**config.mk**
```make
export PLATFORM = asap7
export DESIGN_NAME = clock_set_ctrl
export DESIGN_NICKNAME = d
export VERILOG_FILES = /design/src/rtl/clock_set_ctrl_pkg.sv /design/src/rtl/clock_set_ctrl_key.sv /design/src/rtl/clock_set_ctrl.sv
export SDC_FILE = /design/constraint.sdc
export NUM_CORES = 1
export LEC_CHECK = 0
export ABC_AREA = 1
export ABC_CLOCK_PERIOD_IN_PS = 1016
export BUFFER_PORTS_ARGS = -buffer_cell BUFx2_ASAP7_75t_R
export CAP_MARGIN = 5
export CORE_MARGIN = 1
export CORE_UTILIZATION = 55
export CORNER = TC
export DETAILED_ROUTE_END_ITERATION = 10
export PLACE_DENSITY = 0.79
export SLEW_MARGIN = 0
export SYNTH_ARGS = -nofsm -noshare
export SYNTH_HDL_FRONTEND = slang
export SYNTH_SLANG_ARGS = --single-unit
```
**constraint.sdc**
```tcl
# times in ps, capacitances in fF
create_clock -name clk_in_50M -period 1016 [get_ports clk_in_50M]
set_input_delay 50.8 -clock clk_in_50M [delete_from_list [all_inputs] [get_ports clk_in_50M]]
set_output_delay 50.8 -clock clk_in_50M [all_outputs]
set_load 1 [all_outputs]
```
**src/rtl/clock_set_ctrl_pkg.sv**
```systemverilog
// Shared types for the clock time-set controller: state encoding, field moduli, time width.
// Pure declarations; no latency and no flow control.
package clock_set_ctrl_pkg;

  localparam int TIME_W   = 7;
  localparam int MOD_MS   = 60;
  localparam int MOD_HOUR = 24;

  typedef logic [TIME_W-1:0] time_t;

  typedef enum logic [2:0] {
    ST_RUN      = 3'd0,
    ST_SET_HOUR = 3'd1,
    ST_SET_MIN  = 3'd2,
    ST_SET_SEC  = 3'd3,
    ST_COMMIT   = 3'd4
  } state_t;

  // Increment with wrap; any value at or above modulus-1 lands on 0.
  function automatic time_t inc_wrap(input time_t val, input time_t modulus);
    logic [TIME_W:0] nxt;
    nxt = {1'b0, val} + {{TIME_W{1'b0}}, 1'b1};
    if (nxt >= {1'b0, modulus}) inc_wrap = '0;
    else                        inc_wrap = nxt[TIME_W-1:0];
  endfunction

endpackage

```
**src/rtl/clock_set_ctrl_key.sv**
```systemverilog
// Key conditioner: 2-FF sync, stable-level debounce, one-cycle press pulse on the debounced rise.
// Latency 2 + DEBOUNCE_CYCLES cycles from key to pulse; no backpressure (pulse is fire-and-forget).
module key_debounce #(
  parameter int DEBOUNCE_CYCLES = 1_000_000
) (
  input  logic clk_in_50M,
  input  logic rst,
  input  logic key_raw,
  output logic press
);

  localparam int CNT_W = $clog2(DEBOUNCE_CYCLES + 1);

  logic [1:0]       sync_q, sync_d;
  logic             level_q, level_d;
  logic [CNT_W-1:0] cnt_q, cnt_d;
  logic             press_q, press_d;

  always_comb begin
    sync_d  = {sync_q[0], key_raw};
    level_d = level_q;
    cnt_d   = cnt_q;
    // Any sample agreeing with the current level restarts the run length.
    if (sync_q[1] == level_q) begin
      cnt_d = '0;
    end else if (cnt_q == CNT_W'(DEBOUNCE_CYCLES - 1)) begin
      level_d = sync_q[1];
      cnt_d   = '0;
    end else begin
      cnt_d = cnt_q + CNT_W'(1);
    end
    press_d = level_d & ~level_q;
  end

  always_ff @(posedge clk_in_50M or posedge rst) begin
    if (rst) begin
      sync_q  <= '0;
      level_q <= 1'b0;
      cnt_q   <= '0;
      press_q <= 1'b0;
    end else begin
      sync_q  <= sync_d;
      level_q <= level_d;
      cnt_q   <= cnt_d;
      press_q <= press_d;
    end
  end

  assign press = press_q;

endmodule

```
**src/rtl/clock_set_ctrl.sv**
```systemverilog
// Time-set FSM for the HH:MM:SS counters: shadows, commit load strobes, per-field blink.
// Reacts one cycle after a debounced press; no backpressure, counters take load/en as levels.
module clock_set_ctrl
  import clock_set_ctrl_pkg::*;
#(
  parameter int DEBOUNCE_CYCLES = 1_000_000,
  parameter int BLINK_HALF      = 12_500_000,
  parameter int COMMIT_CYCLES   = 4,
  parameter int HOUR_MOD        = MOD_HOUR
) (
  input  logic              clk_in_50M,
  input  logic              rst,
  input  logic              key_mode,
  input  logic              key_inc,
  input  logic [TIME_W-1:0] hourState,
  input  logic [TIME_W-1:0] minState,
  input  logic [TIME_W-1:0] secState,
  output logic              en_hour,
  output logic              en_min,
  output logic              en_sec,
  output logic              load_hour,
  output logic              load_min,
  output logic              load_sec,
  output logic              rst_hour,
  output logic              rst_min,
  output logic              rst_sec,
  output logic [TIME_W-1:0] data_hour,
  output logic [TIME_W-1:0] data_min,
  output logic [TIME_W-1:0] data_sec,
  output logic              blink_hour,
  output logic              blink_min,
  output logic              blink_sec,
  output logic              setting
);

  localparam int CC_W = $clog2(COMMIT_CYCLES + 1);
  localparam int BL_W = $clog2(BLINK_HALF + 1);

  logic mode_press, inc_raw_press, inc_press;

  state_t            state_q, state_d;
  time_t             hour_q, hour_d, min_q, min_d, sec_q, sec_d;
  logic [CC_W-1:0]   commit_cnt_q, commit_cnt_d;
  logic [BL_W-1:0]   blink_cnt_q, blink_cnt_d;
  logic              phase_q, phase_d;
  logic              clr_q, clr_d;
  logic              enter_set;

  key_debounce #(.DEBOUNCE_CYCLES(DEBOUNCE_CYCLES)) u_key_mode (
    .clk_in_50M (clk_in_50M),
    .rst        (rst),
    .key_raw    (key_mode),
    .press      (mode_press)
  );

  key_debounce #(.DEBOUNCE_CYCLES(DEBOUNCE_CYCLES)) u_key_inc (
    .clk_in_50M (clk_in_50M),
    .rst        (rst),
    .key_raw    (key_inc),
    .press      (inc_raw_press)
  );

  assign inc_press = inc_raw_press & ~mode_press;

  always_comb begin
    state_d      = state_q;
    hour_d       = hour_q;
    min_d        = min_q;
    sec_d        = sec_q;
    commit_cnt_d = commit_cnt_q;
    clr_d        = 1'b0;
    case (state_q)
      ST_RUN: begin
        if (mode_press) begin
          state_d = ST_SET_HOUR;
          hour_d  = hourState;
          min_d   = minState;
          sec_d   = secState;
        end
      end
      ST_SET_HOUR: begin
        if (mode_press)     state_d = ST_SET_MIN;
        else if (inc_press) hour_d  = inc_wrap(hour_q, time_t'(HOUR_MOD));
      end
      ST_SET_MIN: begin
        if (mode_press)     state_d = ST_SET_SEC;
        else if (inc_press) min_d   = inc_wrap(min_q, time_t'(MOD_MS));
      end
      ST_SET_SEC: begin
        if (mode_press) begin
          state_d      = ST_COMMIT;
          commit_cnt_d = '0;
        end else if (inc_press) begin
          sec_d = inc_wrap(sec_q, time_t'(MOD_MS));
        end
      end
      ST_COMMIT: begin
        if (commit_cnt_q == CC_W'(COMMIT_CYCLES - 1)) state_d = ST_RUN;
        else commit_cnt_d = commit_cnt_q + CC_W'(1);
      end
      default: state_d = ST_RUN;
    endcase

    // Restarting the divider on entry keeps the new field visible first.
    enter_set = (state_d != state_q) &&
                ((state_d == ST_SET_HOUR) || (state_d == ST_SET_MIN) || (state_d == ST_SET_SEC));
    blink_cnt_d = blink_cnt_q + BL_W'(1);
    phase_d     = phase_q;
    if (enter_set) begin
      blink_cnt_d = '0;
      phase_d     = 1'b0;
    end else if (blink_cnt_q == BL_W'(BLINK_HALF - 1)) begin
      blink_cnt_d = '0;
      phase_d     = ~phase_q;
    end
  end

  always_ff @(posedge clk_in_50M or posedge rst) begin
    if (rst) begin
      state_q      <= ST_RUN;
      hour_q       <= '0;
      min_q        <= '0;
      sec_q        <= '0;
      commit_cnt_q <= '0;
      blink_cnt_q  <= '0;
      phase_q      <= 1'b0;
      clr_q        <= 1'b1;
    end else begin
      state_q      <= state_d;
      hour_q       <= hour_d;
      min_q        <= min_d;
      sec_q        <= sec_d;
      commit_cnt_q <= commit_cnt_d;
      blink_cnt_q  <= blink_cnt_d;
      phase_q      <= phase_d;
      clr_q        <= clr_d;
    end
  end

  assign en_hour    = (state_q == ST_RUN);
  assign en_min     = (state_q == ST_RUN);
  assign en_sec     = (state_q == ST_RUN);
  assign load_hour  = (state_q == ST_COMMIT);
  assign load_min   = (state_q == ST_COMMIT);
  assign load_sec   = (state_q == ST_COMMIT);
  assign rst_hour   = clr_q;
  assign rst_min    = clr_q;
  assign rst_sec    = clr_q;
  assign data_hour  = hour_q;
  assign data_min   = min_q;
  assign data_sec   = sec_q;
  assign blink_hour = phase_q & (state_q == ST_SET_HOUR);
  assign blink_min  = phase_q & (state_q == ST_SET_MIN);
  assign blink_sec  = phase_q & (state_q == ST_SET_SEC);
  assign setting    = (state_q != ST_RUN);

endmodule

```
**asap7_excerpts/config.mk**
```make
# Excerpt of asap7/config.mk
# The design's config.mk overrides what is set with ?=.
export DONT_USE_CELLS          = *x1p*_ASAP7* *xp*_ASAP7*
export DONT_USE_CELLS          += SDF* ICG*
export IO_PLACER_H             ?= M4
export IO_PLACER_V             ?= M5
export MIN_ROUTING_LAYER       ?= M2
export MIN_CLK_ROUTING_LAYER   ?= M4
export MAX_ROUTING_LAYER       ?= M7
```
**asap7_excerpts/tech.lef**
```lef
# Excerpt of asap7/lef/asap7_tech_1x_201209.lef
LAYER M1
  TYPE ROUTING ;
  DIRECTION VERTICAL ;
  PITCH 0.036 ;
  WIDTH 0.018 ;
END M1
LAYER M2
  TYPE ROUTING ;
  DIRECTION HORIZONTAL ;
  WIDTH 0.018 ;
  PITCH 0.045 0.036 ;
END M2
LAYER M3
  TYPE ROUTING ;
  DIRECTION VERTICAL ;
  PITCH 0.036 ;
  WIDTH 0.018 ;
END M3
LAYER M4
  TYPE ROUTING ;
  DIRECTION HORIZONTAL ;
  PITCH 0.048 ;
  WIDTH 0.024 ;
END M4
LAYER M5
  TYPE ROUTING ;
  DIRECTION VERTICAL ;
  PITCH 0.048 ;
  WIDTH 0.024 ;
END M5
LAYER M6
  TYPE ROUTING ;
  DIRECTION HORIZONTAL ;
  PITCH 0.064 ;
  WIDTH 0.032 ;
END M6
LAYER M7
  TYPE ROUTING ;
  DIRECTION VERTICAL ;
  PITCH 0.064 ;
  WIDTH 0.032 ;
  TYPE ROUTING ;
  DIRECTION VERTICAL ;
END M7
# Excerpt of asap7/lef/asap7sc7p5t_28_R_1x_220121a.lef
SITE asap7sc7p5t
  CLASS CORE ;
  SIZE 0.054 BY 0.270 ;
END asap7sc7p5t
```
**asap7_excerpts/setRC.tcl**
```tcl
# Excerpt of asap7/setRC.tcl
# kohm/um and fF/um, for estimates until the routed wires are extracted.
set_layer_rc -layer M2 -resistance 4.62311E-02 -capacitance 1.84542E-01
set_layer_rc -layer M3 -resistance 3.63251E-02 -capacitance 1.53955E-01
set_layer_rc -layer M4 -resistance 2.03083E-02 -capacitance 1.89434E-01
set_layer_rc -layer M5 -resistance 1.93005E-02 -capacitance 1.71593E-01
set_layer_rc -layer M6 -resistance 1.18619E-02 -capacitance 1.76146E-01
set_layer_rc -layer M7 -resistance 1.25311E-02 -capacitance 1.47030E-01
set_wire_rc -signal -resistance 3.23151E-02 -capacitance 1.73323E-01
set_wire_rc -clock -resistance 5.13971E-02 -capacitance 1.44549E-01
```
**asap7_excerpts/cells.lib**
```liberty
/* Excerpt of the cell library that the flow read, with its values unchanged. Cells: for some kinds
   of gate, the type with the most total area after synthesis of run 1. Some cells of the worst
   setup path after layout of run 1 are included. Some of that path's arcs have their delay table,
   with only the index points near the path's slews and loads. Where several tables fit an arc's
   edges, the slowest sets its delay; tables that set no delay on this path are left out. All files
   have the units and conditions of the first. Everything else is left out. */
/* asap7/lib/NLDM/asap7sc7p5t_AO_RVT_TT_nldm_211120.lib.gz */
library (asap7sc7p5t_AO_RVT_TT_nldm_211120) {
  delay_model : table_lookup;
  capacitive_load_unit (1,ff);
  leakage_power_unit : "1pW";
  time_unit : "1ps";
  voltage_unit : "1V";
  nom_temperature : 25;
  nom_voltage : 0.7;
  operating_conditions (PVT_0P7V_25C) {
    process : 1;
    temperature : 25;
    voltage : 0.7;
  }
  lu_table_template (delay_template_7x7_x1) {
    variable_1 : input_net_transition;
    variable_2 : total_output_net_capacitance;
  }
  cell (AOI21x1_ASAP7_75t_R) {
    area : 0.11664;
    leakage_power () {
      value : 126.959;
    }
    pin (Y) {
      direction : output;
      function : "(!A1 * !B) + (!A2 * !B)";
    }
    pin (A1) {
      direction : input;
      capacitance : 1.11252;
    }
    pin (A2) {
      direction : input;
      capacitance : 0.963289;
    }
    pin (B) {
      direction : input;
      capacitance : 1.13437;
    }
  }
  cell (AOI22x1_ASAP7_75t_R) {
    area : 0.1458;
    pin (Y) {
      direction : output;
      function : "(!A1 * !B1) + (!A1 * !B2) + (!A2 * !B1) + (!A2 * !B2)";
      timing () {
        related_pin : "A1";
        timing_sense : negative_unate;
        timing_type : combinational;
        when : "(A2 * !B1 * B2)";
        cell_rise (delay_template_7x7_x1) {
          index_1 ("10, 20");
          index_2 ("0.72, 1.44");
          values ( \
            "13.4671, 16.2795", \
            "16.7676, 19.6" \
          );
        }
      }
    }
    pin (A1) {
      direction : input;
      capacitance : 1.07125;
    }
    pin (A2) {
      direction : input;
      capacitance : 1.20547;
    }
    pin (B1) {
      direction : input;
      capacitance : 0.977455;
    }
    pin (B2) {
      direction : input;
      capacitance : 1.12135;
    }
  }
}
/* asap7/lib/NLDM/asap7sc7p5t_INVBUF_RVT_TT_nldm_220122.lib.gz */
library (asap7sc7p5t_INVBUF_RVT_TT_nldm_211120) {
  lu_table_template (delay_template_7x7_x1) {
    variable_1 : input_net_transition;
    variable_2 : total_output_net_capacitance;
  }
  cell (INVx4_ASAP7_75t_R) {
    area : 0.08748;
    pin (Y) {
      direction : output;
      function : "!A";
      timing () {
        related_pin : "A";
        timing_sense : negative_unate;
        timing_type : combinational;
        cell_fall (delay_template_7x7_x1) {
          index_1 ("80, 160");
          index_2 ("5.76, 11.52");
          values ( \
            "23.0462, 32.7445", \
            "30.2569, 43.6063" \
          );
        }
      }
    }
    pin (A) {
      direction : input;
      capacitance : 2.33645;
    }
  }
}
/* asap7/lib/NLDM/asap7sc7p5t_OA_RVT_TT_nldm_211120.lib.gz */
library (asap7sc7p5t_OA_RVT_TT_nldm_211120) {
  lu_table_template (delay_template_7x7_x1) {
    variable_1 : input_net_transition;
    variable_2 : total_output_net_capacitance;
  }
  cell (OAI21x1_ASAP7_75t_R) {
    area : 0.11664;
    pin (Y) {
      direction : output;
      function : "(!A1 * !A2) + (!B)";
      timing () {
        related_pin : "A2";
        timing_sense : negative_unate;
        timing_type : combinational;
        cell_rise (delay_template_7x7_x1) {
          index_1 ("80, 160");
          index_2 ("5.76, 11.52");
          values ( \
            "49.1045, 72.5953", \
            "63.1631, 91.4179" \
          );
        }
      }
    }
    pin (A1) {
      direction : input;
      capacitance : 1.1124;
    }
    pin (A2) {
      direction : input;
      capacitance : 0.952497;
    }
    pin (B) {
      direction : input;
      capacitance : 1.25069;
    }
  }
}
/* asap7/lib/NLDM/asap7sc7p5t_SEQ_RVT_TT_nldm_220123.lib */
library (asap7sc7p5t_SEQ_RVT_TT_nldm_220123) {
  lu_table_template (delay_template_7x7) {
    variable_1 : input_net_transition;
    variable_2 : total_output_net_capacitance;
  }
  cell (DFFASRHQNx1_ASAP7_75t_R) {
    area : 0.37908;
    leakage_power () {
      value : 288.555;
    }
    pin (QN) {
      direction : output;
      function : "IQN";
      timing () {
        related_pin : "CLK";
        timing_sense : non_unate;
        timing_type : rising_edge;
        cell_rise (delay_template_7x7) {
          index_1 ("20, 40, 80");
          index_2 ("1.44, 2.88, 5.76");
          values ( \
            "61.5683, 70.0939, 84.197", \
            "67.1315, 75.668, 89.7751", \
            "75.034, 83.5705, 97.6775" \
          );
        }
      }
    }
    pin (CLK) {
      direction : input;
      capacitance : 0.462899;
    }
    pin (D) {
      direction : input;
      capacitance : 0.561679;
    }
    pin (RESETN) {
      direction : input;
      capacitance : 0.73979;
    }
    pin (SETN) {
      direction : input;
      capacitance : 1.07945;
    }
    ff (IQN,IQNN) {
      clear : "!SETN";
      clocked_on : "CLK";
      next_state : "!D";
      preset : "!RESETN";
    }
  }
}
/* asap7/lib/NLDM/asap7sc7p5t_SIMPLE_RVT_TT_nldm_211120.lib.gz */
library (asap7sc7p5t_SIMPLE_RVT_TT_nldm_211120) {
  lu_table_template (delay_template_7x7_x1) {
    variable_1 : input_net_transition;
    variable_2 : total_output_net_capacitance;
  }
  cell (NAND2x1_ASAP7_75t_R) {
    area : 0.08748;
    leakage_power () {
      value : 91.2355;
    }
    pin (Y) {
      direction : output;
      function : "(!A) + (!B)";
    }
    pin (A) {
      direction : input;
      capacitance : 0.990183;
    }
    pin (B) {
      direction : input;
      capacitance : 0.990331;
    }
  }
  cell (NOR2x1_ASAP7_75t_R) {
    area : 0.08748;
    leakage_power () {
      value : 82.0628;
    }
    pin (Y) {
      direction : output;
      function : "(!A * !B)";
    }
    pin (A) {
      direction : input;
      capacitance : 1.00136;
    }
    pin (B) {
      direction : input;
      capacitance : 1.01718;
    }
  }
  cell (OR3x1_ASAP7_75t_R) {
    area : 0.08748;
    pin (Y) {
      direction : output;
      function : "(A) + (B) + (C)";
      timing () {
        related_pin : "B";
        timing_sense : positive_unate;
        timing_type : combinational;
        cell_fall (delay_template_7x7_x1) {
          index_1 ("10, 20, 40, 80");
          index_2 ("5.76, 11.52, 23.04");
          values ( \
            "48.3869, 67.5059, 104.964", \
            "50.7821, 69.9154, 107.366", \
            "55.3883, 74.5117, 111.955", \
            "62.8343, 82.1971, 119.682" \
          );
        }
      }
    }
    pin (A) {
      direction : input;
      capacitance : 0.591509;
    }
    pin (B) {
      direction : input;
      capacitance : 0.553062;
    }
    pin (C) {
      direction : input;
      capacitance : 0.553348;
    }
  }
}
```
* Word-level counts from Yosys, hierarchy flattened *
Index checks and enable logic that the tools add are counted.

word-level totals
  bits in registers = 101
  bits in latches = 0
  bits in writable memories = 0
  memory bits (read-only) = 0
  input bits = 25
  word-level logic and storage cells = 109
  memories = 0

cells by class
  add/sub/neg operators = 7
  $mul = 0
  divide/modulo/power cells = 0
  order comparisons = 3
  eq/ne operators = 23
  shift-type cells = 0
  mux-type cells = 36
  bitwise gates (word level) = 10
  reduce and logical (&&, ||, !) cells = 14

operators by type and width
  operator                                                                count
  7-bit 2-to-1 mux                                                        12
  20-bit 2-to-1 mux                                                       4
  24-bit 2-to-1 mux                                                       2
  7-bit one-hot mux with 2 select lines                                   3
  20-bit by 1-bit adder with 20-bit output (second input constant)        2
  20-bit == test (second input constant)                                  2
  24-bit by 1-bit adder with 24-bit output (second input constant)        1
  7-bit by 1-bit adder with 8-bit output (second input constant)          3
  24-bit == test (second input constant)                                  1
  3-bit 2-to-1 mux                                                        7
  8-bit by 6-bit >= comparator with 1-bit output (second input constant)  2
  3-bit by 2-bit == test with 1-bit output (second input constant)        5
  3-bit one-hot mux with 5 select lines                                   1
  2-bit != test (second input constant)                                   7
  4-bit AND reduction                                                     3
  2-bit nonzero test                                                      5
  8-bit by 5-bit >= comparator with 1-bit output (second input constant)  1
  1-bit AND                                                               6
  3-bit by 1-bit == test with 1-bit output (second input constant)        2
  1-bit 2-to-1 mux                                                        6
  3-bit one-hot mux with 2 select lines                                   1
  2-bit by 1-bit != test with 1-bit output (second input constant)        2
  1-bit inverter                                                          4
  3-bit by 1-bit adder with 3-bit output (second input constant)          1
  8 further kinds                                                         10

* Logic depth before layout (Yosys ltp) *
Gate-level depths: netlist of run 1.

  depth in word-level cells = 8
  gate-level depth with buffers = 9
  mapped depth without buffers = 8

* Cells and area by module *
A second synthesis of run 1 with hierarchy kept.

unflattened totals
  cell total of the unflattened synthesis = 775
  area, all modules = 100.733 µm²

by module, submodules not included
  module                     times used  cells each  area each (µm²)  seq. area each (µm²)
  clock_set_ctrl             1           421         53.756           20.091
  key_debounce (u_key_mode)  1           177         23.561           9.098
  key_debounce (u_key_inc)   1           177         23.415           9.098

* Worst setup path after synthesis of run 1 *
Ideal clock, no wire load.

  path kind = reg-to-reg
  start = register u_key_mode.press_q, in the netlist u_key_mode.press
  end = register min_q[3], in the netlist data_min[3]
  arrival time = 249.5 ps
  required time = 988.1 ps
  path slack = 738.6 ps
  cell stages (with the launch flop) = 8
  path buffers = 0
  period minus slack after synthesis = 277.4 ps
  cells stage by stage = DFFASRHQNx1 > INVx2 > NOR2x1 > INVx1 > OAI21x1 > INVx4 > AO21x1 > AOI22x1

on the way
  cells in the longest elaborated chain, start to end = 4
  elaborated cells on any way between the ends = 6
  classes of those cells = eq/ne (3); bitwise (2); reduce/logical (1)

ends and longest elaborated chain
  item                             RTL line                  RTL
  start, declared                  clock_set_ctrl_key.sv:17  logic press_q, press_d;
  start signal, assigned           clock_set_ctrl_key.sv:45  press_q <= press_d;
  1-bit inverter                   clock_set_ctrl.sv:63      assign inc_press = inc_raw_press & ~mode_press;
  1-bit AND                        clock_set_ctrl.sv:63
  2-bit != test (no line)          --
  4-bit AND reduction (no line) *  --
  end signal, assigned             clock_set_ctrl.sv:131     min_q <= min_d;
  end, declared                    clock_set_ctrl.sv:42      time_t hour_q, hour_d, min_q, min_d, sec_q, sec_d;

Every way passes the cells marked *; elsewhere a longest branch is shown, timed or not.
A chain may end at the register's enable or synchronous reset.

* Worst setup path in the final report of run 1 *
  start = register state_q[0]
  end = register min_q[3], in the netlist data_min[3]

on the way
  cells in the longest elaborated chain, start to end = 3
  elaborated cells on any way between the ends = 8
  classes of those cells = eq/ne (4); mux (1); reduce/logical (3)

ends and longest elaborated chain
  item                                                                                RTL line               RTL
  start, declared                                                                     clock_set_ctrl.sv:41   state_t state_q, state_d;
  start signal, assigned                                                              clock_set_ctrl.sv:129  state_q <= state_d;
  3-bit by 2-bit == test with 1-bit output / 3-bit zero test (equally long branches)  clock_set_ctrl.sv:72   case (state_q)
  2-bit != test (no line), or another cell as far along                               --
  4-bit AND reduction (no line)                                                       --

Several ways; a longest one is shown, not always the timed one.

* The excerpt's cells in the synthesized netlist of run 1 *
cells by type
  library cell      count  area of all instances (µm²)
  DFFASRHQNx1       101    38.287
  NAND2x1           79     6.911
  NOR2x1            77     6.736
  AOI21x1           39     4.549
  OAI21x1           21     2.449
  OR3x1             17     1.487
  AOI22x1           2      0.292
  INVx4             1      0.087
  other types (24)  299    24.961
  total             636    85.760

* Worst setup path after layout of run 1, arc by arc *
Extracted parasitics: loads include the wires, and delays are computed at the effective capacitance, not at the whole load.

start of the path
  path kind = reg-to-reg
  clock arrival at the launching flip-flop = 66.1 ps

arc by arc
  library cell  timing arc  transitions   wire delay to the input (ps)  input slew (ps)  load (fF)  arc delay (ps)
  DFFASRHQNx1   CLK -> QN   rise -> rise  0.0                           29.9             4.81       82.1
  INVx2         A -> Y      rise -> fall  0.5                           57.9             3.31       20.9
  OR3x1         B -> Y      fall -> fall  0.2                           24.5             12.68      73.6
  OAI21x1       A2 -> Y     fall -> rise  1.7                           96.5             10.78      72.8
  INVx4         A -> Y      rise -> fall  1.2                           112.5            7.46       28.9
  AO21x1        B -> Y      fall -> fall  0.5                           36.6             1.15       30.1
  AOI22x1       A1 -> Y     fall -> rise  0.1                           13.4             0.66       14.4

at the end point
  arrival time = 393.0 ps
  required time = 1064.1 ps
  path slack = 671.2 ps

==> qor.yml, run 1 <==
slew_headroom_pct: 25.1
ys_seq_elements: 101
pin_count: 59
finalHoldViolCount: 0
dr_total_vias: 5743
grt_max_degree: 73
cts_setup_buffers: 0
place_hpwl_microns: 1080
rows: 45
ir_drop_v: 0.000657
numCtsBuffers: 9
ys.flop_type: "DFFASRHQNx1"
clock_latency_ps: 67
m2_length_microns: 534
critPathArrivalTime_ps: 393
worstReg2RegStart: "state_q[0]"
cts_tree: "done"
synth-compound-area-share_pct: 15.5
skew_ps: 5.21
yosysTopAreaCell: "DFFASRHQNx1"
dp.cells: 871
coreArea_sq_um: 151
cp_slowest_stage_delay_ps: 82
async_flop_share_pct: 100
clk_path_buf_depth: 2
place_congestion: 0.558
synthXorXnorAreaFrac_pct: 2.62
grt_pass1_wl_microns: 2390
wire_per_inst_microns: 1.58
synth_comb_area_leader: "simple AND/OR/NAND/NOR gates"
worst_pin_slew_ps: 240
slowest_stage: "DFFASRHQNx1"
die_y_microns: 14.5
clkSinkCount: 101
cts-root-buf: "BUFx4"
powerDensity_nw_per_um2: 1520
path_class: "register to register"
drt_iter0_markers: 137
cp_cell_sequence: "INVx2 > OR3x1 > OAI21x1 > INVx4 > AO21x1 > AOI22x1"
ys_warn_count: 1
dieArea_sq_um: 210
worstPathRequired_ps: 1064
port_buffers: 58
reg2reg_to: "data_min[3]"
drv_cap: 0
totalWireLength_microns: 1430
synth_area_leaders: "DFFASRHQNx1, NAND2x1, NOR2x1"
drive_gt1_share_pct: 22.4
timing.hold.ws_ps: 14.2
wl_m3_microns: 742
synthAdderAreaFrac_pct: 0
syn_area_sq_um: 85.8
leakagePower_nw: 73.2
r2r_setup_slack_ps: 671
die_w_microns: 14.5
htreeDepth: 3
nets: 833
wl_m4_microns: 116
max_freq_mhz: 2900
ant_nets: 0
first_pass_iters: 4
setup_tns_ps: 0
critPathLaunchType: "register"
finalCritPeriodShare_pct: 33.9
syn_area_per_cell_sq_um: 0.135
final-setup-viol-count: 0
rsz0062_at_grt: "false"
top_layer_used: "M5"
outcome: "finished clean"
r2r_cells: 6
grt_usage_pct: 8.47
avgViaCountPerCell: 6.36
num_antenna_cells: 0
synth_top_area_share_pct: 44.6
worstHoldPathType: "input pin to async pin"
yosysSeqAreaShare_pct: 44.6
start_util_pct: 56.8
finalCriticalPeriod_ps: 345
critPathCaptureType: "register"
slew_violations: 0
clk_pin_slew_ps: 30
area_growth_pct: 15.4
cp_max_fo: 13
layout.cells.non_filler: 903
synth-simple-area-share_pct: 30.4
synthCells: 636
drc: 0
grt-ovfl-total: 0
grt_pass1_vias: 5387
yosysUniqueCellTypes: 32
==> cells in the final DEF (no fill, tap or decap), drive strengths merged <==
master     count
OA21          26
OA211          2
OR4            4
AND3          33
DFFASRHQN    101
OAI22          2
AOI22          2
AND4           9
TIEHI        101
OAI21         21
NAND2         82
NOR3           7
AND2          33
XOR2           9
OR3           17
AO211          1
AOI21         39
TIELO          1
AO32           4
INV          110
NAND3         10
XNOR2          5
BUF           87
AO21          24
OR2            3
NOR2          80
==> power by group <==
group	switching [W]	internal (W)
clock	0.0000398	0.0000265
sequential	0.000000649	0.0000715
combinational	0.00000806	0.00000354
==> sequential cells by signal (all words and copies together), names as in the netlist <==
name and cells:
phase_q 1, u_key_inc.cnt_q 20, state_q 3, blink_cnt_q 24, data_hour 7, data_sec 7, u_key_mode.cnt_q 20, rst_hour 1
u_key_inc.level_q 1, u_key_mode.press 1, u_key_mode.level_q 1, u_key_mode.sync_q 2, data_min 7, commit_cnt_q 3, u_key_inc.press 1, u_key_inc.sync_q 2
==> worst max-delay path by stage <==
| stage | slack [ps] | startpoint | endpoint |
|---|---|---|---|
| 6_report | 671 | state_q[0] | data_min[3] |
| 5_1_grt | 658 | state_q[0] | data_min[3] |
| 4_1_cts | 673 | state_q[0] | data_min[3] |
| 3_5_place_dp | 673 | state_q[0] | data_min[3] |
| 3_3_place_gp | 682 | state_q[0] | data_min[3] |
| 2_1_floorplan | 580 | rst | rst_hour |
==> cell families after synthesis <==
kind of cell	count (synthesis)
xor gates and xnor gates	14
and+or+nand+nor	278
AOI/OAI and AO/OA	121
DFF	101
buffers and inverters	120
other	2
==> area by class of cell <==
| cell class | count | area (sq um) |
|---|---|---|
| fill | 747 | 51.9 |
| multi-input combinational | 413 | 41.6 |
| sequential | 101 | 38.3 |
| timing repair buffer | 75 | 5.48 |
| inverter | 106 | 4.75 |
| tie | 102 | 4.46 |
| tap | 90 | 2.62 |
| clock buffer | 12 | 1.37 |
| clock inverter | 4 | 0.365 |
==> synthesized netlist by cell type, types with 7 or more instances <==
library cell,n
DFFASRHQNx1,101
AND3x1,32
AO21x1,24
OR3x1,17
NAND2x1,79
OA21x2,26
OAI21x1,21
NOR2x1,77
XOR2x2,9
AND2x2,33
INVx1,102
NAND3x1,10
BUFx2,13
AOI21x1,39
AND4x1,9
NOR3x1,7
==> per-layer routing <==
metal | vias to the layer above | GRT usage [%]
M6 | 0 | 0
M7 | - | 0
M5 | 0 | 2.65
M2 | 3170 | 19.0
M1 | 2260 | -
M4 | 34 | 1.68
M3 | 279 | 17.9
==> worst max-delay path, delay by kind of cell, from the launching register on <==
| family | cells | cell delay, ps |
|---|---|---|
| buf+inv | 2 | 50 |
| flops | 1 | 82 |
| compound gates | 3 | 117 |
| simple gates | 1 | 74 |
==> repair_timing <==
action,4_1_cts,5_1_grt
endpoints found under the setup margin,0,0
hold buffers,5,11
endpoints found under the hold margin,23,11
resized for setup,0,0
==> metrics by stage <==
stage          power [W]  cell area, sq um  setup slack [ps]  util (%)
2_1_floorplan  0.0000825              90.1               580         -
3_3_place_gp   0.0000850              96.1               682      63.7
3_5_place_dp   0.0000852              96.1               673      63.7
4_1_cts         0.000150              98.2               673      65.1
5_1_grt         0.000156              99.0               658      65.6
6_report        0.000150              99.0               671      65.6
(Power assumes the default switching activity.)
==> run 2: changes to the inputs <==
--- a/config.mk
+++ b/config.mk
@@ -6,14 +6,14 @@
 export NUM_CORES = 1
 export LEC_CHECK = 0
 export ABC_AREA = 1
-export ABC_CLOCK_PERIOD_IN_PS = 1016
+export ABC_CLOCK_PERIOD_IN_PS = 295
 export BUFFER_PORTS_ARGS = -buffer_cell BUFx2_ASAP7_75t_R
 export CAP_MARGIN = 5
 export CORE_MARGIN = 1
-export CORE_UTILIZATION = 55
+export CORE_UTILIZATION = 54
 export CORNER = TC
 export DETAILED_ROUTE_END_ITERATION = 10
-export PLACE_DENSITY = 0.79
+export PLACE_DENSITY = 0.81
 export SLEW_MARGIN = 0
 export SYNTH_ARGS = -nofsm -noshare
 export SYNTH_HDL_FRONTEND = slang
==> constraint.sdc (replaced) <==
# times in ps, capacitances in fF
create_clock -name clk_in_50M -period 295 [get_ports clk_in_50M]
set_input_delay 14.75 -clock clk_in_50M [delete_from_list [all_inputs] [get_ports clk_in_50M]]
set_output_delay 14.75 -clock clk_in_50M [all_outputs]
set_load 1 [all_outputs]
==> run 2 against run 1 <==
  * Non-clock buffer count grew 59
  * Worst hold slack worse by 10 ps
  * Clock power grew to 3.4 times the previous value
  * Global-route usage up 0.42 points
  * Final cell count increased by 6.8%
  * Fmax up 21%
  * Core utilization is 1.0 points higher
  * Design area up 4.7%
  * Highest routed layer unchanged
==> qor.yml, run 2 (synthesis gave the netlist of run 1 again) <==
max_flop_register: "blink_cnt_q"
drv_cap: 0  # unchanged
grt-ovfl-total: 0  # unchanged
path_class: "register to register"
rows: 46  # +2.2%
area_growth_pct: 20.8
cts-root-buf: "BUFx4"
cts_tree: "done"
reg2reg_to: "data_min[0]"
multi_input_comb_area_sq_um: 41.6  # unchanged
finalHoldViolCount: 0  # unchanged
coreArea_sq_um: 156  # +3.1%
worstReg2RegStart: "state_q[0]"
port_buffers: 58  # unchanged
grt_max_degree: 48  # -34%
cp_slowest_stage_delay_ps: 69  # -13 ps
drc: 0  # unchanged
final_common_cell: "BUFx2"
p_clk_share_pct: 42.7  # -1.5 points
final-setup-viol-count: 0  # unchanged
die_y_microns: 14.6  # +0.79%
slew_violations: 0  # unchanged
crit_family: "buffers and inverters"
swShare_pct: 33.5  # +1.2 points
place_hpwl_microns: 1140  # +5.7%
dieArea_sq_um: 213  # +1.6%
critPathLaunchType: "register"
layout_common_cells: "BUFx2, INVx1, DFFASRHQNx1, TIEHIx1, NAND2x1"
clk_pin_slew_ps: 30  # about the same
p_sw_w: 0.000175  # +260%
timing.hold.ws_ps: 3.80  # -10.4 ps
slowest_stage: "DFFASRHQNx1"
total_power_w: 0.000521  # +250%
worst_pin_slew_ps: 150  # -90.1 ps
numCtsBuffers: 9  # unchanged
p_int_w: 0.000346  # +240%
crit_buf_inv: 3  # +1
clkSinkCount: 101  # unchanged
skew_ps: 4.94  # -0.272 ps
drive_gt1_share_pct: 27.6  # +5.3 points
first_pass_iters: 4  # unchanged
pwr-share-comb_pct: 9.6  # +1.8 points
drt_iter0_markers: 119  # -13%
r2r_cells: 9  # +3
grt_usage_pct: 8.88  # +0.42 points
cp_max_fo: 10  # -3
grt_pass1_vias: 5978  # +11%
place_congestion: 0.582  # +4.3%
ir_drop_v: 0.00239  # +260%
crit_cells: 9  # +3
worstHoldPathType: "input pin to register"
wire_per_inst_microns: 1.56  # -1.2%
slew_headroom_pct: 53.3  # +28 points
htreeDepth: 3  # unchanged
num-fill-cells: 785  # +5.1%
leakagePower_nw: 79.6  # +8.7%
num_antenna_cells: 0  # unchanged
setup_tns_ps: 0  # unchanged
reg_top3: "blink_cnt_q x24, u_key_inc.cnt_q x20, u_key_mode.cnt_q x20"
die_w_microns: 14.6  # +0.79%
endpoint: "data_min[0]"
max_freq_mhz: 3510  # +21%
r2r_setup_slack_ps: 10  # -661 ps
dr_total_vias: 6083  # +5.9%
fin_ws_ps: 10.1  # -661 ps
nets: 892  # +7.1%
rsz0062_at_grt: "false"
clk_path_buf_depth: 2  # unchanged
pin_count: 59  # unchanged
grt_pass1_wl_microns: 2570  # +7.5%
largest_reg_flops: 24  # unchanged
finalCriticalPeriod_ps: 285  # -59.9 ps
utilization_pct: 66.6  # +1.0 points
post-place-ws_ps: 13.7  # -660 ps
ant_nets: 0  # unchanged
cp_cell_sequence: "BUFx3 > NAND2x1 > NOR2x2 > NAND2x2 > OAI21x1 > INVx4 > AOI21x1 > BUFx2 > AOI22x1"
finalCritPeriodShare_pct: 96.6  # +63 points
powerDensity_nw_per_um2: 5030  # +230%
cp-startpoint: "state_q[0]"
avgViaCountPerCell: 6.31  # -0.78%
critPathCaptureType: "register"
worstPathRequired_ps: 346  # -718 ps
clock_latency_ps: 67  # about the same
outcome: "finished clean"
totalWireLength_microns: 1510  # +5.5%
critPathArrivalTime_ps: 336  # -57 ps
seq_power_share_pct: 47.7  # -0.4 points
start_util_pct: 55.1  # -1.7 points
seq_area_sq_um: 38.3  # unchanged
==> run 2: timing repair <==
| action | CTS | global route |
|---|---|---|
| endpoints found under the setup margin | 1 | 1 |
| hold buffers | 57 | 4 |
| pin swaps | 0 | 0 |
| endpoints found under the hold margin | 68 | 4 |
| gates resized for setup | 0 | 1 |
| setup buffers | 2 | 0 |
==> run 2: power groups by stage <==
stage                     sequential, W  clock, W  combinational (W)
after CTS                      0.000248  0.000227          0.0000484
after global placement         0.000257         0          0.0000368
after global routing           0.000248  0.000238          0.0000534
after floorplan                0.000257         0          0.0000269
final                          0.000248  0.000223          0.0000500
after detailed placement       0.000257         0          0.0000372
==> run 2: area by class of cell <==
| cell class | count | area share (%) |
|---|---|---|
| Clock buffer | 10 | 1.08 |
| Clock inverter | 6 | 0.535 |
| Inverter | 106 | 4.59 |
| Multi-Input combinational cell | 413 | 40.2 |
| Sequential cell | 101 | 36.9 |
| Tap cell | 92 | 2.59 |
| Tie cell | 102 | 4.31 |
| Timing Repair Buffer | 134 | 9.78 |
==> run 2: stage by stage <==
stage,cell area (sq um),std cells
global placement,97.3,885
global route,104,964
detailed placement,97.3,885
finish,104,964
floorplan,90.1,736
CTS,103,960
==> run 2: worst min path at each step <==
stage | from | end | slack (ps) | depth (start not counted)
global route | minState[3] | data_min[3] | 0.03 | 5
global placement | key_inc | u_key_inc.sync_q[0] | 20 | 1
CTS | secState[4] | data_sec[4] | 0.2 | 4
detailed placement | key_mode | u_key_mode.sync_q[0] | 20 | 1
floorplan | key_inc | u_key_inc.sync_q[0] | 4 | 0
finish | hourState[5] | data_hour[5] | 4 | 4
==> run 2: routing by layer <==
metal | GRT usage [%] | up-vias | wire length (microns)
M4 | 1.76 | 40 | 134
M1 | - | 2378 | -
M3 | 20.1 | 322 | 812
M7 | 0 | - | 0
M2 | 18.7 | 3343 | 520
M5 | 2.34 | 0 | 38
M6 | 0 | 0 | 0
==> run 2: worst reg2reg max path, stage delays in order, from the launching register on <==
cell	delay (ps)
DFFASRHQNx1	69
BUFx3	27
NAND2x1	16
NOR2x2	27
NAND2x2	21
OAI21x1	35
INVx4	27
AOI21x1	14
BUFx2	21
AOI22x1	13
==> run 3: changes to the inputs <==
--- a/config.mk
+++ b/config.mk
@@ -6,14 +6,16 @@
 export NUM_CORES = 1
 export LEC_CHECK = 0
 export ABC_AREA = 1
-export ABC_CLOCK_PERIOD_IN_PS = 295
+export ABC_CLOCK_PERIOD_IN_PS = 310
 export BUFFER_PORTS_ARGS = -buffer_cell BUFx2_ASAP7_75t_R
 export CAP_MARGIN = 5
+export CELL_PAD_IN_SITES_DETAIL_PLACEMENT = 1
+export CELL_PAD_IN_SITES_GLOBAL_PLACEMENT = 2
 export CORE_MARGIN = 1
-export CORE_UTILIZATION = 54
+export CORE_UTILIZATION = 40
 export CORNER = TC
 export DETAILED_ROUTE_END_ITERATION = 10
-export PLACE_DENSITY = 0.81
+export PLACE_DENSITY = 0.84
 export SLEW_MARGIN = 0
 export SYNTH_ARGS = -nofsm -noshare
 export SYNTH_HDL_FRONTEND = slang
==> constraint.sdc (replaced) <==
# times in ps, capacitances in fF
create_clock -name clk_in_50M -period 310 [get_ports clk_in_50M]
set_input_delay 15.5 -clock clk_in_50M [delete_from_list [all_inputs] [get_ports clk_in_50M]]
set_output_delay 15.5 -clock clk_in_50M [all_outputs]
set_load 1 [all_outputs]
==> run 3 against run 2 <==
  * Register-to-register slack better by 14 ps
  * Non-clock buffer count shrank 2
  * Combinational power decreased by 4.6%
  * Sequential cell count unchanged
  * Worst setup slack gained 3.8 ps
  * Global-route usage shrank 1.3 points
  * Highest routed layer unchanged
==> qor.yml, run 3 (synthesis gave the netlist of run 1 again) <==
coreArea_sq_um: 209  # +34%
layout_common_cells: "BUFx2, INVx1, DFFASRHQNx1, TIEHIx1, NAND2x1"
cts-root-buf: "BUFx4"
crit_family: "flip-flops"
critPathArrivalTime_ps: 281  # -55 ps
drc: 0  # unchanged
largest_reg_flops: 24  # unchanged
slew_violations: 0  # unchanged
ir_drop_v: 0.00221  # -7.7%
first_pass_iters: 3  # -1
finalCritPeriodShare_pct: 95.5
fin_ws_ps: 13.9  # +3.77 ps
reg_top3: "blink_cnt_q x24, u_key_inc.cnt_q x20, u_key_mode.cnt_q x20"
numCtsBuffers: 9  # unchanged
design_area_sq_um: 104  # +0.32%
grt_usage_pct: 7.55  # -1.3 points
drive_gt1_share_pct: 27.5  # -0.17 points
worstPathRequired_ps: 295  # -51 ps
num_antenna_cells: 0  # unchanged
die_y_microns: 16.6  # +14%
critPathCaptureType: "primary output"
place_congestion: 0.531  # -8.8%
totalWireLength_microns: 1680  # +12%
die_w_microns: 16.6  # +14%
area_growth_pct: 21.2
pin_count: 59  # unchanged
clkSinkCount: 101  # unchanged
slew_headroom_pct: 53.4  # +0.086 points
dr_total_vias: 5986  # -1.6%
max_flop_register: "blink_cnt_q"
ant_nets: 0  # unchanged
clk_pin_slew_ps: 33  # +2 ps
critPathLaunchType: "register"
slowest_stage: "DFFASRHQNx1"
post-place-ws_ps: 29.8  # +16.0 ps
port_buffers: 58  # unchanged
powerDensity_nw_per_um2: 4900  # -2.6%
skew_ps: 6.04  # +1.10 ps
leakagePower_nw: 79.4  # -0.24%
clk_path_buf_depth: 2  # unchanged
htreeDepth: 3  # unchanged
start_util_pct: 41.1  # -14 points
wire_per_inst_microns: 1.73  # +11%
worst_pin_slew_ps: 149  # -0.275 ps
crit_buf_inv: 3  # unchanged
finalHoldViolCount: 0  # unchanged
clock_latency_ps: 68  # about the same
rows: 53  # +15%
max_freq_mhz: 3380
placed_area_sq_um: 97.5  # +0.24%
postCtsResizedCells: 0  # unchanged
nets: 890  # -0.22%
avgViaCountPerCell: 6.13  # -2.8%
cts_tree: "done"
final-setup-viol-count: 0  # unchanged
r2r_setup_slack_ps: 24  # +14 ps
grt-ovfl-total: 0  # unchanged
place_hpwl_microns: 1270  # +12%
worstHoldPathType: "input pin to register"
num-fill-cells: 1460  # +86%
cp_slowest_stage_delay_ps: 83  # +14 ps
grt_pass1_wl_microns: 2810  # +9.6%
cp_max_fo: 12  # +2
drt_iter0_markers: 70  # -41%
dieArea_sq_um: 277  # +30%
outcome: "finished clean"
finalCriticalPeriod_ps: 296
grt_max_degree: 47  # -2.1%
cp_cell_sequence: "INVx1 > OR3x1 > BUFx3 > NOR2x1 > BUFx2"
final_common_cell: "BUFx2"
drv_cap: 0  # unchanged
path_class: "register to primary output"
grt_pass1_vias: 6001  # +0.38%
-- run 3: changes by cell type in the layout (fill, tap and decap cells not counted), sizes merged --
cell,delta
BUF,-1
INV,-1
-- run 3: final timing paths --
check                                startpoint  cells past startpoint                    to
hold / removal                      secState[6]                      4           data_sec[6]
max in group asynchronous                   rst                      5  u_key_mode.cnt_q[16]
hold reg to reg            u_key_mode.sync_q[0]                      1  u_key_mode.sync_q[1]
min in group asynchronous                   rst                      4   u_key_inc.sync_q[0]
setup reg to reg                     state_q[0]                      9           data_sec[5]
setup / recovery                     state_q[2]                      5             blink_min
-- run 3: routing by layer --
| layer | wire length, microns | track usage, % | vias to the layer above |
|---|---|---|---|
| M1 | - | - | 2374 |
| M2 | 704 | 17.8 | 3387 |
| M6 | 0 | 0 | 0 |
| M3 | 862 | 15.8 | 199 |
| M5 | 30 | 1.81 | 0 |
| M7 | 0 | 0 | - |
| M4 | 86 | 1.29 | 26 |
-- run 3: final cells by class --
| type | instances | area [sq um] | area share (%) |
|---|---|---|---|
| Clock buffer | 11 | 1.30 | 1.25 |
| Clock inverter | 5 | 0.510 | 0.491 |
| Inverter | 106 | 4.75 | 4.57 |
| Multi-Input combinational cell | 413 | 41.6 | 40.0 |
| Sequential cell | 101 | 38.3 | 36.8 |
| Tap cell | 106 | 3.09 | 2.97 |
| Tie cell | 102 | 4.46 | 4.29 |
| Timing Repair Buffer | 132 | 9.93 | 9.55 |
-- run 3: stage by stage --
step / power [W] / instances / hold slack, ps / setup TNS, ps / utilization, %
after floorplan: 0.000270 / 736 / 5.12 / 0 / -
after global placement: 0.000280 / 897 / 20.9 / 0 / 46.7
after detailed placement: 0.000280 / 897 / 21.0 / 0 / 46.7
after CTS: 0.000515 / 973 / 0.133 / 0 / 49.7
after global routing: 0.000530 / 976 / 0.370 / -0.582 / 49.8
final: 0.000509 / 976 / 4.19 / 0 / 49.8
-- run 3: repair_timing --
| item | in CTS | in global routing |
|---|---|---|
| setup endpoints to repair | 0 | 2 |
| hold buffers | 60 | 1 |
| hold endpoints to repair | 67 | 1 |
| setup buffers | 0 | 2 |
-- run 3: tightest hold or removal path: stages --
cell and delay (ps):
BUFx2 15, BUFx2 17, BUFx2 17, AO32x1 24
-- run 3: power by group --
part	internal (W)	switching, W
registers	0.000234	0.00000213
logic	0.0000186	0.0000290
clock network	0.0000868	0.000139
